`src/rtl/score_bcd_converter.sv`:
```
// score_bcd_converter: 32-bit binary to DIGITS-digit BCD, one double-dabble iteration per cycle (33-cycle latency).
// Define BCD_LEADING_BLANK_EN to replace leading zero digits with 4'hF in bcd_out.
module score_bcd_converter #(
  parameter int DIGITS = 8
) (
  input  logic                clk,
  input  logic                rst,
  input  logic                start,
  input  logic [31:0]         bin_in,
  output logic                busy,
  output logic                done,
  output logic [4*DIGITS-1:0] bcd_out,
  output logic                overflow
);
  function automatic logic [31:0] max_val(input int n);
    logic [31:0] r;
    r = 32'd1;
    for (int i = 0; i < n; i++) r = r * 32'd10;
    return r - 32'd1;
  endfunction
  localparam logic [31:0] MAX = max_val(DIGITS);
  typedef enum logic [1:0] {IDLE, SHIFT, DONE} state_t;
  state_t state_q, state_d;
  logic [31:0] op_q, op_d;
  logic [4*DIGITS-1:0] scr_q, scr_d, adj, fmt, bcd_q, bcd_d;
  logic [5:0] cnt_q, cnt_d;
  logic pend_q, pend_d, busy_q, busy_d, done_q, done_d, ovf_q, ovf_d;
`ifdef BCD_LEADING_BLANK_EN
  logic nz;
`endif
  always_comb begin
    state_d = state_q;
    op_d = op_q;
    scr_d = scr_q;
    cnt_d = cnt_q;
    pend_d = pend_q;
    busy_d = busy_q;
    done_d = 1'b0;
    bcd_d = bcd_q;
    ovf_d = ovf_q;
    for (int i = 0; i < DIGITS; i++)
      adj[4*i+:4] = scr_q[4*i+:4] >= 4'd5 ? scr_q[4*i+:4] + 4'd3 : scr_q[4*i+:4];
    fmt = scr_q;
`ifdef BCD_LEADING_BLANK_EN
    nz = 1'b0;
    for (int i = DIGITS - 1; i > 0; i--) begin
      nz = nz | (scr_q[4*i+:4] != 4'd0);
      fmt[4*i+:4] = nz ? scr_q[4*i+:4] : 4'hF;
    end
`endif
    case (state_q)
      IDLE: if (start) begin
        state_d = SHIFT;
        op_d = bin_in > MAX ? MAX : bin_in;
        pend_d = bin_in > MAX;
        scr_d = '0;
        cnt_d = '0;
        busy_d = 1'b1;
      end
      SHIFT: begin
        scr_d = {adj[4*DIGITS-2:0], op_q[31]};
        op_d = {op_q[30:0], 1'b0};
        cnt_d = cnt_q + 6'd1;
        if (cnt_q == 6'd31) state_d = DONE;
      end
      DONE: begin
        bcd_d = fmt;
        ovf_d = pend_q;
        done_d = 1'b1;
        busy_d = 1'b0;
        state_d = IDLE;
      end
      default: begin
        state_d = IDLE;
        busy_d = 1'b0;
      end
    endcase
  end
  always_ff @(posedge clk or posedge rst) begin
    if (rst) begin
      state_q <= IDLE;
      op_q <= '0;
      scr_q <= '0;
      cnt_q <= '0;
      pend_q <= 1'b0;
      busy_q <= 1'b0;
      done_q <= 1'b0;
      bcd_q <= '0;
      ovf_q <= 1'b0;
    end else begin
      state_q <= state_d;
      op_q <= op_d;
      scr_q <= scr_d;
      cnt_q <= cnt_d;
      pend_q <= pend_d;
      busy_q <= busy_d;
      done_q <= done_d;
      bcd_q <= bcd_d;
      ovf_q <= ovf_d;
    end
  end
  assign busy = busy_q;
  assign done = done_q;
  assign bcd_out = bcd_q;
  assign overflow = ovf_q;
endmodule

```
`config.mk`:
```
export PLATFORM = asap7
export DESIGN_NAME = score_bcd_converter
export DESIGN_NICKNAME = d
export VERILOG_FILES = /design/src/rtl/score_bcd_converter.sv
export SDC_FILE = /design/constraint.sdc
export NUM_CORES = 1
export LEC_CHECK = 0
export ABC_AREA = 1
export BUFFER_PORTS_ARGS = -buffer_cell BUFx2_ASAP7_75t_R
export CAP_MARGIN = 25
export CORE_AREA = 1.5 1.5 18.1 11.7
export CORNER = TC
export DETAILED_ROUTE_END_ITERATION = 12
export DIE_AREA = 0 0 19.6 13.2
export PLACE_DENSITY = 0.78
export SLEW_MARGIN = 10
export SYNTH_ARGS = -nofsm -noshare
export SYNTH_HDL_FRONTEND = slang
export SYNTH_SLANG_ARGS = --single-unit
```
`constraint.sdc`:
```
# times in ps, capacitances in fF
create_clock -name clk -period 280 [get_ports clk]
set_input_delay 0 -clock clk [delete_from_list [all_inputs] [get_ports clk]]
set_output_delay 0 -clock clk [all_outputs]
set_load 1 [all_outputs]
```
### After elaboration in Yosys (flattened, before gate mapping)

Index checks and enable logic that the tools add are counted.

* register bits: 108
* output and inout port bits: 35
* input port bits: 35
* word-level logic and storage cells: 60

* equality and inequality tests: 5
* add/subtract/negate cells: 9
* muxes and demuxes: 21
* bitwise operators: 1
* reduce and logical (&&, ||, !) cells: 6
* $lt $le $gt $ge: 9

Operators by type and width (count)
* $pmux 32 s2: 2
* $mux 32: 3
* $ge 4x3->1 const B: 8
* $gt 32x27->1 const B: 1
* $add 4x2->4 const B: 7
* $mux 4: 7
* $pmux 6 s2: 1
* $reduce_and 2->1: 4
* $add 6x1->6 const B: 1
* $eq 6x5->1 const B: 1
* $mux 6: 1
* $mux 2: 2
* $ne 2x2->1 const B: 2
* $pmux 2 s2: 1
* $add 3x2->3 const B: 1
* $mux 3: 1
* $eq 2x1->1 const B: 1
* $eq 2x2->1 const B: 1
* $logic_not 2->1: 1
* $mux 1: 2
* $pmux 1 s2: 1
* $reduce_bool 2->1: 1
* $not 1->1: 1

### Depth between registers and ports, before layout

Gate-level depths: netlist of the first run.

* word-level depth: 4
* depth in mapped cells: 9
* mapped depth without buffers: 8

### Worst setup path before layout of the first run

OpenSTA, ideal clock, no wires.

* path kind: register to register
* start: register state_q[1]
* end: register scr_q[19], in the netlist fmt[19]
* period minus slack after synthesis: 240.5 ps
* buffers on the path: 4
* slack: 39.5 ps
* setup time: 27.9 ps
* required time: 252.1 ps
* cell stages (with the launch flop): 9
* arrival time: 212.6 ps
* cells stage by stage: DFFASRHQNx1 > BUFx4f > INVx3 > AO21x1 > BUFx3 > INVx3 > BUFx4f > BUFx6f > OAI22x1

* word-level cells in the longest chain between the ends: 3
* elaborated cells between the ends (all ways): 6
* those cells by class: eq/ne (2); mux (1); reduce/logical (3)

Ends and longest elaborated chain
* start, declared: RTL line 23 `state_t state_q, state_d;`
* start signal, assigned: RTL line 91 `state_q <= state_d;`
* $eq 2x1->1 / $logic_not 2->1 (equally long branches): RTL line 51 `case (state_q)`
* $reduce_bool 2->1 (no line) / $ne 2x2->1 (equally long branches)
* $reduce_and 2->1 (no line)
* end signal, assigned: RTL line 93 `scr_q <= scr_d;`
* end, declared: RTL line 25 `logic [4*DIGITS-1:0] scr_q, scr_d, adj, fmt, bcd_q, bcd_d;`

Several ways; a longest one is shown, not always the timed one.
A chain may end at the register's enable or synchronous reset.

### Worst setup path after layout of the first run

* start: register state_q[0]
* end: register op_q[4]

* word-level cells in the longest chain between the ends: 3
* elaborated cells between the ends (all ways): 6
* those cells by class: eq/ne (2); mux (1); reduce/logical (3)

Ends and longest elaborated chain
* $eq 2x1->1 / $logic_not 2->1 (equally long branches): RTL line 51
* $reduce_bool 2->1 (no line) / $ne 2x2->1 (equally long branches)
* $reduce_and 2->1 (no line)
* end signal, assigned: RTL line 92 `op_q <= op_d;`
* end, declared: RTL line 24 `logic [31:0] op_q, op_d;`

Several ways; a longest one is shown, not always the timed one.

==> results.md, run 1 <==
* I/O pin cnt at 70
* Vias in the first global route at 5,806
* Slew @ Worst Pin at 142 ps
* P per Cell Area at 19,400 mW/mm^2
* DR vias at 6,224
* H-Tree Level Count at 3
* GR Overflow Total at 0
* Yosys cell types at 36
* XOR/XNOR Fraction of Synth Area at 1.64%
* Simple-gate share of the synthesized area at 19.4%
* Post-synthesis adder-cell area fraction at 0%
* Clk sinks at 108
* DP Worst Slack at 19.2 ps
* Fin. max-slew vios at 0
* FMAX at 3730 MHz
* Pwr Total at 2.02 mW
* Global routing usage on M2 at 19.6%
* Setup TNS at 0 ps
* Top cell type's share of synthesized area at 46.5%
* Final WL at 1730 um
* TritonCTS clock tree: built
* Synthesis-stage register bit count at 108
* Worst vdd ir at 0.00692 V
* Syn avg cell area at 0.145 um^2
* DRC viols at 0
* Asr flop ratio synth at 100%
* Share of layout cells above drive strength 1 at 27.7%
* Chip Height at 13.2 um
* Die area at 259 um^2
* Final Cycle Share at 95.7%
* Vias per std cell at 6.81
* WHS at 2.29 ps
* GR Util M4 at 2.35%
* Die width at 19.6 um
* Compound-Gate Fraction of Synth Area at 22.7%
* PortBufs at 69
* Initial Util at 53.1%
* Largest cells by area after synthesis: DFFASRHQNx1 (47%), AO21x1 (8.9%), INVx1 (5.0%), NOR2x1 (5.0%), AO32x1 (3.2%)
* Drt wl/cell at 1.90 um
* GRT Max-Usage Layer: M2
* Commonest cells after routing, fill and taps aside: BUFx2 (127), DFFASRHQNx1 (108), TIEHIx1 (108), INVx1 (100), AO21x1 (90)
* Root buffer cell: BUFx4
* CP cell instances: AO21x1, INVx3, OR2x4, OAI21x1
* Slowest-stage cell, CP: DFFASRHQNx1
* Largest net degree at the start of global routing at 50
* Crit path DAT at 318 ps
* Synth warnings at 1
* Synthesized cell area at 88.0 um^2
* First-pass detailed-route iteration total at 4
* Hold Crit Class: in -> reg
* Largest family of logic cells by synthesized area: compound AO/OA/AOI/OAI gates
* PnR worst setup slack at 12.0 ps
* Final setup vio count at 0
* Outcome: completed
* TritonCTS buffer count at 9
* Area growth syn-to-layout at 18.3%
* Lkg Pwr at 72.7 nW
* Final Critical Period at 268 ps
* WP data required at 330 ps
* Final net count at 870
* Routed Antenna Nets at 0
* Number of post-CTS setup repair buffers at 0
* Sequential area share after synthesis at 46.5%
* Mapped Cells at 609
* Max-slew headroom at 55.7%
* Max-Cap Viols at 0
* Ant diodes at 0
* Leading cell type in the layout, fill and taps excluded: BUFx2
* Placer Congestion at 0.541
* Worst setup EP type: flop
* Clk buf depth at 2
* Clock Pin Slew Worst Setup and Hold Paths at 31 ps
* GRT Util Overall at 8.20%
* GRT M3 Usage at 16.0%
* Fin area at 104 um^2
* Clock Latency Late Sink at 68 ps
* Critical path type: reg -> reg
* DRT iter0 DRCs at 154
* Crit Path Max Fanout at 42
* RSZ-0062 raised after global routing: false
* Top_reg_cell synth: DFFASRHQNx1
* Core area at 166 um^2
* Placed inst area at 98.0 um^2
* Critical path launch point type: flop
* Hpwl dp at 1200 um
* Synth area leader: DFFASRHQNx1
* Cell Rows at 37
* First-pass GRT wire length at 2840 um
* Fin. Hold Viols at 0
* Post-Route Skew at 4.67 ps
* Max incr delay on CP at 84 ps
-- critical path, delay by kind of cell (launching register included) --
kind	cells	cell delay, ps
buffers and inverters	1	52
AO/OA/AOI/OAI	2	48
flip-flops	1	84
AND/OR/NAND/NOR	1	58
-- metal layers --
metal | wire (um) | vias to the layer above | share of wire, %
M1 | - | 2333 | -
M5 | 66 | 0 | 3.8
M6 | 0 | 0 | 0
M4 | 180 | 78 | 10
M2 | 638 | 3385 | 37
M7 | 0 | - | 0
M3 | 848 | 428 | 49
-- synth_stat cells (all sizes together) (16+ instances only) --
master	instances
DFFASRHQN	108
INV	107
AO21	90
NOR2	54
BUF	34
NAND2	32
AO32	24
OAI21	24
NOR3	19
OA21	17
OR2	17
AND2	16
-- area by class of cell --
class / instances / area, um^2
Clock buffer: 12 / 1.44
Clock inverter: 4 / 0.379
Fill cell: 812 / 61.5
Inverter: 107 / 4.84
Multi-Input combinational cell: 359 / 38.5
Sequential cell: 108 / 40.9
Tap cell: 74 / 2.16
Tie cell: 108 / 4.72
Timing Repair Buffer: 142 / 11.1
-- worst paths after layout --
kind / from / endpoint / slack, ps / cells after the start
worst max-delay path: state_q[0] / op_q[4] / 12 / 4
worst min-delay path: bin_in[8] / op_q[8] / 2 / 6
worst max register to register: state_q[0] / op_q[4] / 12 / 4
worst min register to register: fmt[30] / fmt[30] / 61 / 1
max in group asynchronous: rst / fmt[13] / 221 / 6
min in group asynchronous: rst / bcd_out[21] / 7 / 6
-- sequential cells by signal (all words and copies together) (netlist names) --
| name | flops |
|---|---|
| bcd_out | 32 |
| overflow | 1 |
| cnt_q | 6 |
| fmt | 32 |
| op_q | 32 |
| state_q | 2 |
| done | 1 |
| pend_q | 1 |
| busy | 1 |
-- logic make-up (layout without fill, tap and decap cells) --
logic type / Yosys count / in the layout
AND/OR/NAND/NOR: 160 / 160
buffers and inverters: 141 / 265
other: 1 / 108
flip-flops: 108 / 108
XOR/XNOR: 9 / 9
AO/OA/AOI/OAI: 190 / 190
-- stage by stage --
stage	std cells	utilization (%)
floorplan	716	-
CTS	914	62.8
finish	914	62.8
global placement	840	59.2
global route	914	62.8
detailed placement	840	59.2
-- report_power, final --
part | internal, mW | switching, mW | leakage [nW]
Combinational | 0.471 | 0.509 | 52.7
Clock | 0.102 | 0.154 | 2.25
Sequential | 0.654 | 0.134 | 17.7
-- timing repair --
item | CTS | global route
hold buffers | 58 | 0
hold endpoints to repair | 89 | 0
gates resized for setup | 0 | 0
Power figures use the tool's default switching activity.
==> run 2, diff against run 1 <==
--- a/config.mk
+++ b/config.mk
@@ -8,11 +8,13 @@
 export ABC_AREA = 1
 export BUFFER_PORTS_ARGS = -buffer_cell BUFx2_ASAP7_75t_R
 export CAP_MARGIN = 25
-export CORE_AREA = 1.5 1.5 18.1 11.7
+export CELL_PAD_IN_SITES_DETAIL_PLACEMENT = 1
+export CELL_PAD_IN_SITES_GLOBAL_PLACEMENT = 2
+export CORE_AREA = 1.5 1.5 21.6 13.8
 export CORNER = TC
 export DETAILED_ROUTE_END_ITERATION = 12
-export DIE_AREA = 0 0 19.6 13.2
-export PLACE_DENSITY = 0.78
+export DIE_AREA = 0 0 23.1 15.3
+export PLACE_DENSITY_LB_ADDON = 0.1
 export SLEW_MARGIN = 10
 export SYNTH_ARGS = -nofsm -noshare
 export SYNTH_HDL_FRONTEND = slang
==> run 2 against run 1 <==
  * Clock power shrank 11%
  * Flip-flop and latch count did not move
  * Fmax up 0.82%
  * Worst hold slack better by 1.3 ps
  * Highest routed layer unchanged
==> results.md, run 2 (same netlist as run 1, synthesis figures left out) <==
* Outcome: completed
* Fillers at 1,556 (+92%)
* Logic pwr share at 49.3% (+0.9 points)
* Root buffer cell: BUFx4
* WP data required at 332 ps (+2 ps)
* Clk buf depth at 2 (unchanged)
* Fin. max-slew vios at 0 (unchanged)
* First-pass GRT wire length at 3150 um (+11%)
* Switching power total at 807 uW (+1.2%)
* Fin cells at 944 (+3.3%)
* Total placed cells including tap cells at 862 (+2.6%)
* Critical path launch point type: flop
* DR vias at 6,254 (+0.48%)
* Final setup vio count at 0 (unchanged)
* Hold Crit Class: in -> reg
* DRC viols at 0 (unchanged)
* Lkg Pwr at 75.0 nW (+3.2%)
* Share of layout cells above drive strength 1 at 28.9% (+1.2 points)
* Clock power frac at 11.3% (-1.3 points)
* P_int at 1.20 mW (-2.1%)
* Slew @ Worst Pin at 194 ps (+52.0 ps)
* Cell Rows at 45 (+22%)
* Final WL at 1990 um (+15%)
* Core area at 244 um^2 (+47%)
* First-pass detailed-route iteration total at 4 (unchanged)
* Area growth syn-to-layout at 20.1%
* Initial Util at 36.1% (-17 points)
* Hpwl dp at 1380 um (+15%)
* Worst vdd ir at 0.00442 V (-36%)
* Leading cell type in the layout, fill and taps excluded: BUFx2
* GR Overflow Total at 0 (unchanged)
* RSZ-0062 raised after global routing: false
* Routed Antenna Nets at 0 (unchanged)
* Sw Ratio at 40.2% (+0.79 points)
* Placer Congestion at 0.538 (-0.54%)
* Chip Height at 15.3 um (+16%)
* PortBufs at 69 (unchanged)
* DRT iter0 DRCs at 128 (-17%)
* Fin. Hold Viols at 0 (unchanged)
* WHS at 3.56 ps (+1.27 ps)
* Final Critical Period at 266 ps (-2.18 ps)
* Ant diodes at 0 (unchanged)
* Post-CTS resize count at 0 (unchanged)
* Clock Latency Late Sink at 71 ps (+4 ps)
* Setup TNS at 0 ps (unchanged)
* Final net count at 884 (+1.6%)
* Drt wl/cell at 2.11 um (+11%)
* P per Cell Area at 19,000 mW/mm^2 (-2.3%)
* PnR worst setup slack at 14.2 ps (+2.18 ps)
* Worst setup EP type: flop
* Largest net degree at the start of global routing at 54 (+8.0%)
* Die area at 353 um^2 (+37%)
* Vias per std cell at 6.63 (-2.7%)
* M2 WL at 887 um (+39%)
* Die width at 23.1 um (+18%)
* Max-slew headroom at 39.5% (-16 points)
* Post-Route Skew at 6.37 ps (+1.69 ps)
* FMAX at 3760 MHz (+0.82%)
* Commonest cells after routing, fill and taps aside: BUFx2 (136), DFFASRHQNx1 (108), TIEHIx1 (108), INVx1 (100), AO21x1 (90)
* GRT Util Overall at 7.03% (-1.2 points)
* M3 WL at 927 um (+9.3%)
* Vias in the first global route at 6,130 (+5.6%)
* Clock Pin Slew Worst Setup and Hold Paths at 31 ps (about the same)
* TritonCTS clock tree: built
* Critical path type: reg -> reg
* Max-Cap Viols at 0 (unchanged)
* Crit Path Max Fanout at 15 (-64%)
* Number of post-CTS setup repair buffers at 0 (unchanged)
* Clk sinks at 108 (unchanged)
* Post-CTS Hold Buffers at 64 (+10%)
* M4 wire len at 97 um (-46%)
* DP Worst Slack at 20.1 ps (+0.908 ps)
* Part of the power in registers at 39.3% (+0.4 points)
* Final Cycle Share at 94.9% (-0.78 points)
* Crit path DAT at 318 ps (about the same)
* TritonCTS buffer count at 9 (unchanged)
* I/O pin cnt at 70 (unchanged)
* H-Tree Level Count at 3 (unchanged)
[run 2: power groups by stage]
stage	combinational [mW]	clock (mW)	sequential [mW]
finish	0.991	0.227	0.790
global route	1.05	0.249	0.801
CTS	0.995	0.236	0.790
detailed placement	0.975	0	0.802
global placement	0.961	0	0.799
floorplan	0.862	0	0.780
[run 2: area by class of cell]
type	count	area (um^2)	share of cell area [%]
Sequential cell	108	40.9	38.7
Inverter	107	4.84	4.58
Clock inverter	6	0.481	0.455
Tie cell	108	4.72	4.47
Tap cell	90	2.62	2.48
Multi-Input combinational cell	359	38.5	36.4
Clock buffer	10	0.991	0.938
Timing Repair Buffer	156	12.6	11.9
[run 2: stage by stage]
stage,utilization [%],power (mW),cell area [um^2]
after floorplan,-,1.64,92.7
after global placement,40.7,1.76,99.4
after detailed placement,40.7,1.78,99.4
after CTS,43.2,2.02,106
after global routing,43.3,2.10,106
final,43.3,2.01,106
[run 2: path summary, 6_finish.rpt]
check	slack (ps)	startpoint	endpoint	depth (start not counted)
max reg2reg	14	state_q[0]	bcd_out[19]	6
min in group asynchronous	19	rst	bcd_out[26]	7
min	4	bin_in[17]	op_q[17]	6
max	14	state_q[0]	bcd_out[19]	6
min reg2reg	63	fmt[30]	fmt[30]	1
max in group asynchronous	141	rst	bcd_out[27]	8
[run 2: per-layer routing]
| metal | share of wire, % | track usage [%] | up-vias |
|---|---|---|---|
| M7 | 0 | 0 | - |
| M1 | - | - | 2361 |
| M2 | 45 | 17.1 | 3585 |
| M4 | 4.9 | 1.97 | 67 |
| M5 | 3.9 | 1.96 | 0 |
| M3 | 47 | 13.3 | 241 |
| M6 | 0 | 0 | 0 |
[run 2: critical path: stages, from the launching register on]
cell and delay [ps]:
DFFASRHQNx1 80, BUFx6f 33, INVx3 11, NOR2x1 46, BUFx6f 45, NOR2x1 13
AO21x1 17
==> run 3, diff against run 2 <==
--- a/config.mk
+++ b/config.mk
@@ -10,12 +10,12 @@
 export CAP_MARGIN = 25
 export CELL_PAD_IN_SITES_DETAIL_PLACEMENT = 1
 export CELL_PAD_IN_SITES_GLOBAL_PLACEMENT = 2
-export CORE_AREA = 1.5 1.5 21.6 13.8
+export CORE_AREA = 1.5 1.5 19.9 12.8
 export CORNER = TC
 export DETAILED_ROUTE_END_ITERATION = 12
-export DIE_AREA = 0 0 23.1 15.3
-export PLACE_DENSITY_LB_ADDON = 0.1
-export SLEW_MARGIN = 10
+export DIE_AREA = 0 0 21.4 14.3
+export PLACE_DENSITY = 0.95
+export SLEW_MARGIN = 5
 export SYNTH_ARGS = -nofsm -noshare
 export SYNTH_HDL_FRONTEND = slang
 export SYNTH_SLANG_ARGS = --single-unit
==> constraint.sdc (replaced) <==
# times in ps, capacitances in fF
create_clock -name clk -period 330 [get_ports clk]
set_input_delay 0 -clock clk [delete_from_list [all_inputs] [get_ports clk]]
set_output_delay 0 -clock clk [all_outputs]
set_load 1 [all_outputs]
==> run 3 against run 2 <==
  * Cell area shrank 2.0%
  * Non-clock buffer count fell by 17
  * Core utilization rose by 7.7 points
  * Worst hold slack worse by 2.9 ps
  * Flip-flop and latch count unchanged
  * Clock skew decreased by 0.34 ps
  * Sequential share of layout area increased by 0.79 points
  * Routed wire length fell by 7.6%
  * Critical path depth fell by 1
  * Count of clock-buffer cells in the layout increased by 1
  * Largest cell class unchanged
==> results.md, run 3 (same netlist as run 1, synthesis figures left out) <==
* Die area at 306 um^2 (-13%)
* Max-slew headroom at 52.4% (+13 points)
* P_int at 1.02 mW (-15%)
* Lkg Pwr at 71.0 nW (-5.4%)
* Critical path type: reg -> reg
* Slew @ Worst Pin at 152 ps (-41.4 ps)
* Die width at 21.4 um (-7.4%)
* Final Critical Period at 299 ps (+32.7 ps)
* Drt wl/cell at 2.00 um (-5.0%)
* Final WL at 1840 um (-7.6%)
* Final Cycle Share at 90.5% (-4.5 points)
* Vias per std cell at 6.74 (+1.7%)
* Chip Height at 14.3 um (-6.5%)
* H-Tree Level Count at 3 (unchanged)
* Post-Route Skew at 6.03 ps (-0.336 ps)
* Fin util at 50.9% (+7.7 points)
* Commonest cells after routing, fill and taps aside: BUFx2 (128), DFFASRHQNx1 (108), TIEHIx1 (108), INVx1 (100), AO21x1 (90)
* P per Cell Area at 16,500 mW/mm^2 (-13%)
* WP data required at 380 ps (+48 ps)
* Setup TNS at 0 ps (unchanged)
* DRT iter0 DRCs at 134 (+4.7%)
* Critical R2R Capture: bcd_out[19]
* TritonCTS clock tree: built
* Clk sinks at 108 (unchanged)
* GRT Util Overall at 7.34% (+0.31 points)
* RR Startpoint: state_q[1]
* GR Overflow Total at 0 (unchanged)
* First-pass detailed-route iteration total at 4 (unchanged)
* Area growth syn-to-layout at 17.7%
* RSZ-0062 raised after global routing: false
* R2r setup slk at 31 ps (+17 ps)
* R2R cell count at 5 (-1)
* DP Worst Slack at 52.8 ps (+32.7 ps)
* I/O pin cnt at 70 (unchanged)
* Area of the multi-input gates at 38.5 um^2 (unchanged)
* Core area at 203 um^2 (-17%)
* Largest net degree at the start of global routing at 68 (+26%)
* PnR worst setup slack at 31.5 ps (+17.3 ps)
* TritonCTS buffer count at 9 (unchanged)
* Crit Path Max Fanout at 67 (+52)
* Root buffer cell: BUFx4
* Post-CTS resize count at 0 (unchanged)
* Sw Ratio at 39.9% (-0.25 points)
* Hpwl dp at 1260 um (-8.3%)
* PortBufs at 69 (unchanged)
* Clock Pin Slew Worst Setup and Hold Paths at 31 ps (about the same)
* Hold Crit Class: in -> async
* Clock power frac at 12.0% (+0.7 points)
* Cell Rows at 41 (-8.9%)
* Worst setup EP type: flop
* Final net count at 867 (-1.9%)
* Initial Util at 43.3% (+7.2 points)
* Placer Congestion at 0.521 (-3.2%)
* Crit path DAT at 349 ps (+31 ps)
* Final setup vio count at 0 (unchanged)
* FMAX at 3350 MHz (-11%)
* Ant diodes at 0 (unchanged)
* Clock Latency Late Sink at 69 ps (-2 ps)
* Max-Cap Viols at 0 (unchanged)
* Share of layout cells above drive strength 1 at 27.4% (-1.5 points)
* Routed Antenna Nets at 0 (unchanged)
* DRC viols at 0 (unchanged)
* First-pass GRT wire length at 2990 um (-5.2%)
* Leading cell type in the layout, fill and taps excluded: BUFx2
* Switching power total at 681 uW (-16%)
* Logic pwr share at 48.9% (-0.4 points)
* Fillers at 1,369 (-12%)
* DR vias at 6,186 (-1.1%)
* Critical path launch point type: flop
* Outcome: completed
* Seq. cell area at 40.9 um^2 (unchanged)
* Part of the power in registers at 39.1% (-0.2 points)
* Fin. max-slew vios at 0 (unchanged)
* Vias in the first global route at 5,918 (-3.5%)
* Fin. Hold Viols at 0 (unchanged)
* Worst vdd ir at 0.00449 V (+1.8%)
* Clk buf depth at 2 (unchanged)
run 3: cell types whose count changed in the layout (fill, tap and decap cells not counted):
cell    before  now
BUFx2      136  128
INVx4        3    0
INVx3        7    5
INVx6        0    2
BUFx10       0    2
INVx5        0    1
BUFx3        6    9
BUFx6f      15    2
run 3: layer usage:
| layer | routed length (um) | GRT usage [%] | share of wire (%) | vias up |
|---|---|---|---|---|
| M1 | - | - | - | 2326 |
| M2 | 724 | 17.7 | 39 | 3488 |
| M3 | 910 | 14.6 | 50 | 315 |
| M4 | 152 | 2.01 | 8.3 | 57 |
| M5 | 50 | 1.57 | 2.7 | 0 |
| M6 | 0 | 0 | 0 | 0 |
| M7 | 0 | 0 | 0 | - |
run 3: final cells by class:
type,count,share of cell area [%]
well taps,82,2.31
multi-input cells,359,37.2
flip-flops and latches,108,39.5
tie cells,108,4.56
clock inverters,4,0.394
clock buffers,11,1.15
repair buffers,139,10.2
inverters,107,4.67
run 3: how the worst max path moves through the flow:
| stage | from | to | slack [ps] | cells after the start |
|---|---|---|---|---|
| 2_1_floorplan | rst | bcd_out[0] | 42 | 1 |
| 3_3_place_gp | state_q[1] | bcd_out[9] | 59 | 5 |
| 3_5_place_dp | state_q[1] | bcd_out[8] | 53 | 5 |
| 4_1_cts | state_q[1] | bcd_out[8] | 50 | 5 |
| 5_1_grt | state_q[1] | bcd_out[19] | 26 | 5 |
| 6_report | state_q[1] | bcd_out[19] | 31 | 5 |
run 3: metrics by stage:
| stage | total power, mW | hold WS [ps] | instance area [um^2] | instances |
|---|---|---|---|---|
| 2_1_floorplan | 1.39 | 6.03 | 92.7 | 716 |
| 3_3_place_gp | 1.47 | 26.5 | 97.7 | 845 |
| 3_5_place_dp | 1.49 | 26.3 | 97.7 | 845 |
| 4_1_cts | 1.71 | 0.0636 | 104 | 918 |
| 5_1_grt | 1.77 | 0.0725 | 104 | 918 |
| 6_report | 1.70 | 0.670 | 104 | 918 |
run 3: power groups by stage:
| stage | Clock [mW] | Combinational [mW] | Sequential [mW] |
|---|---|---|---|
| floorplan | 0 | 0.731 | 0.662 |
| finish | 0.205 | 0.833 | 0.667 |
| CTS | 0.208 | 0.832 | 0.667 |
| detailed placement | 0 | 0.816 | 0.678 |
| global route | 0.219 | 0.876 | 0.678 |
| global placement | 0 | 0.797 | 0.674 |
run 3: what timing repair did:
item / CTS / global route
hold buffers: 58 / 0
setup buffers: 0 / 0
endpoints found under the hold margin: 81 / 0
endpoints found under the setup margin: 0 / 0
run 3: worst max-delay path, stage by stage, from the launching register on:
cell	delay, ps
DFFASRHQNx1	71
BUFx3	57
NOR2x1	29
BUFx6f	37
NOR2x1	25
AO21x1	21
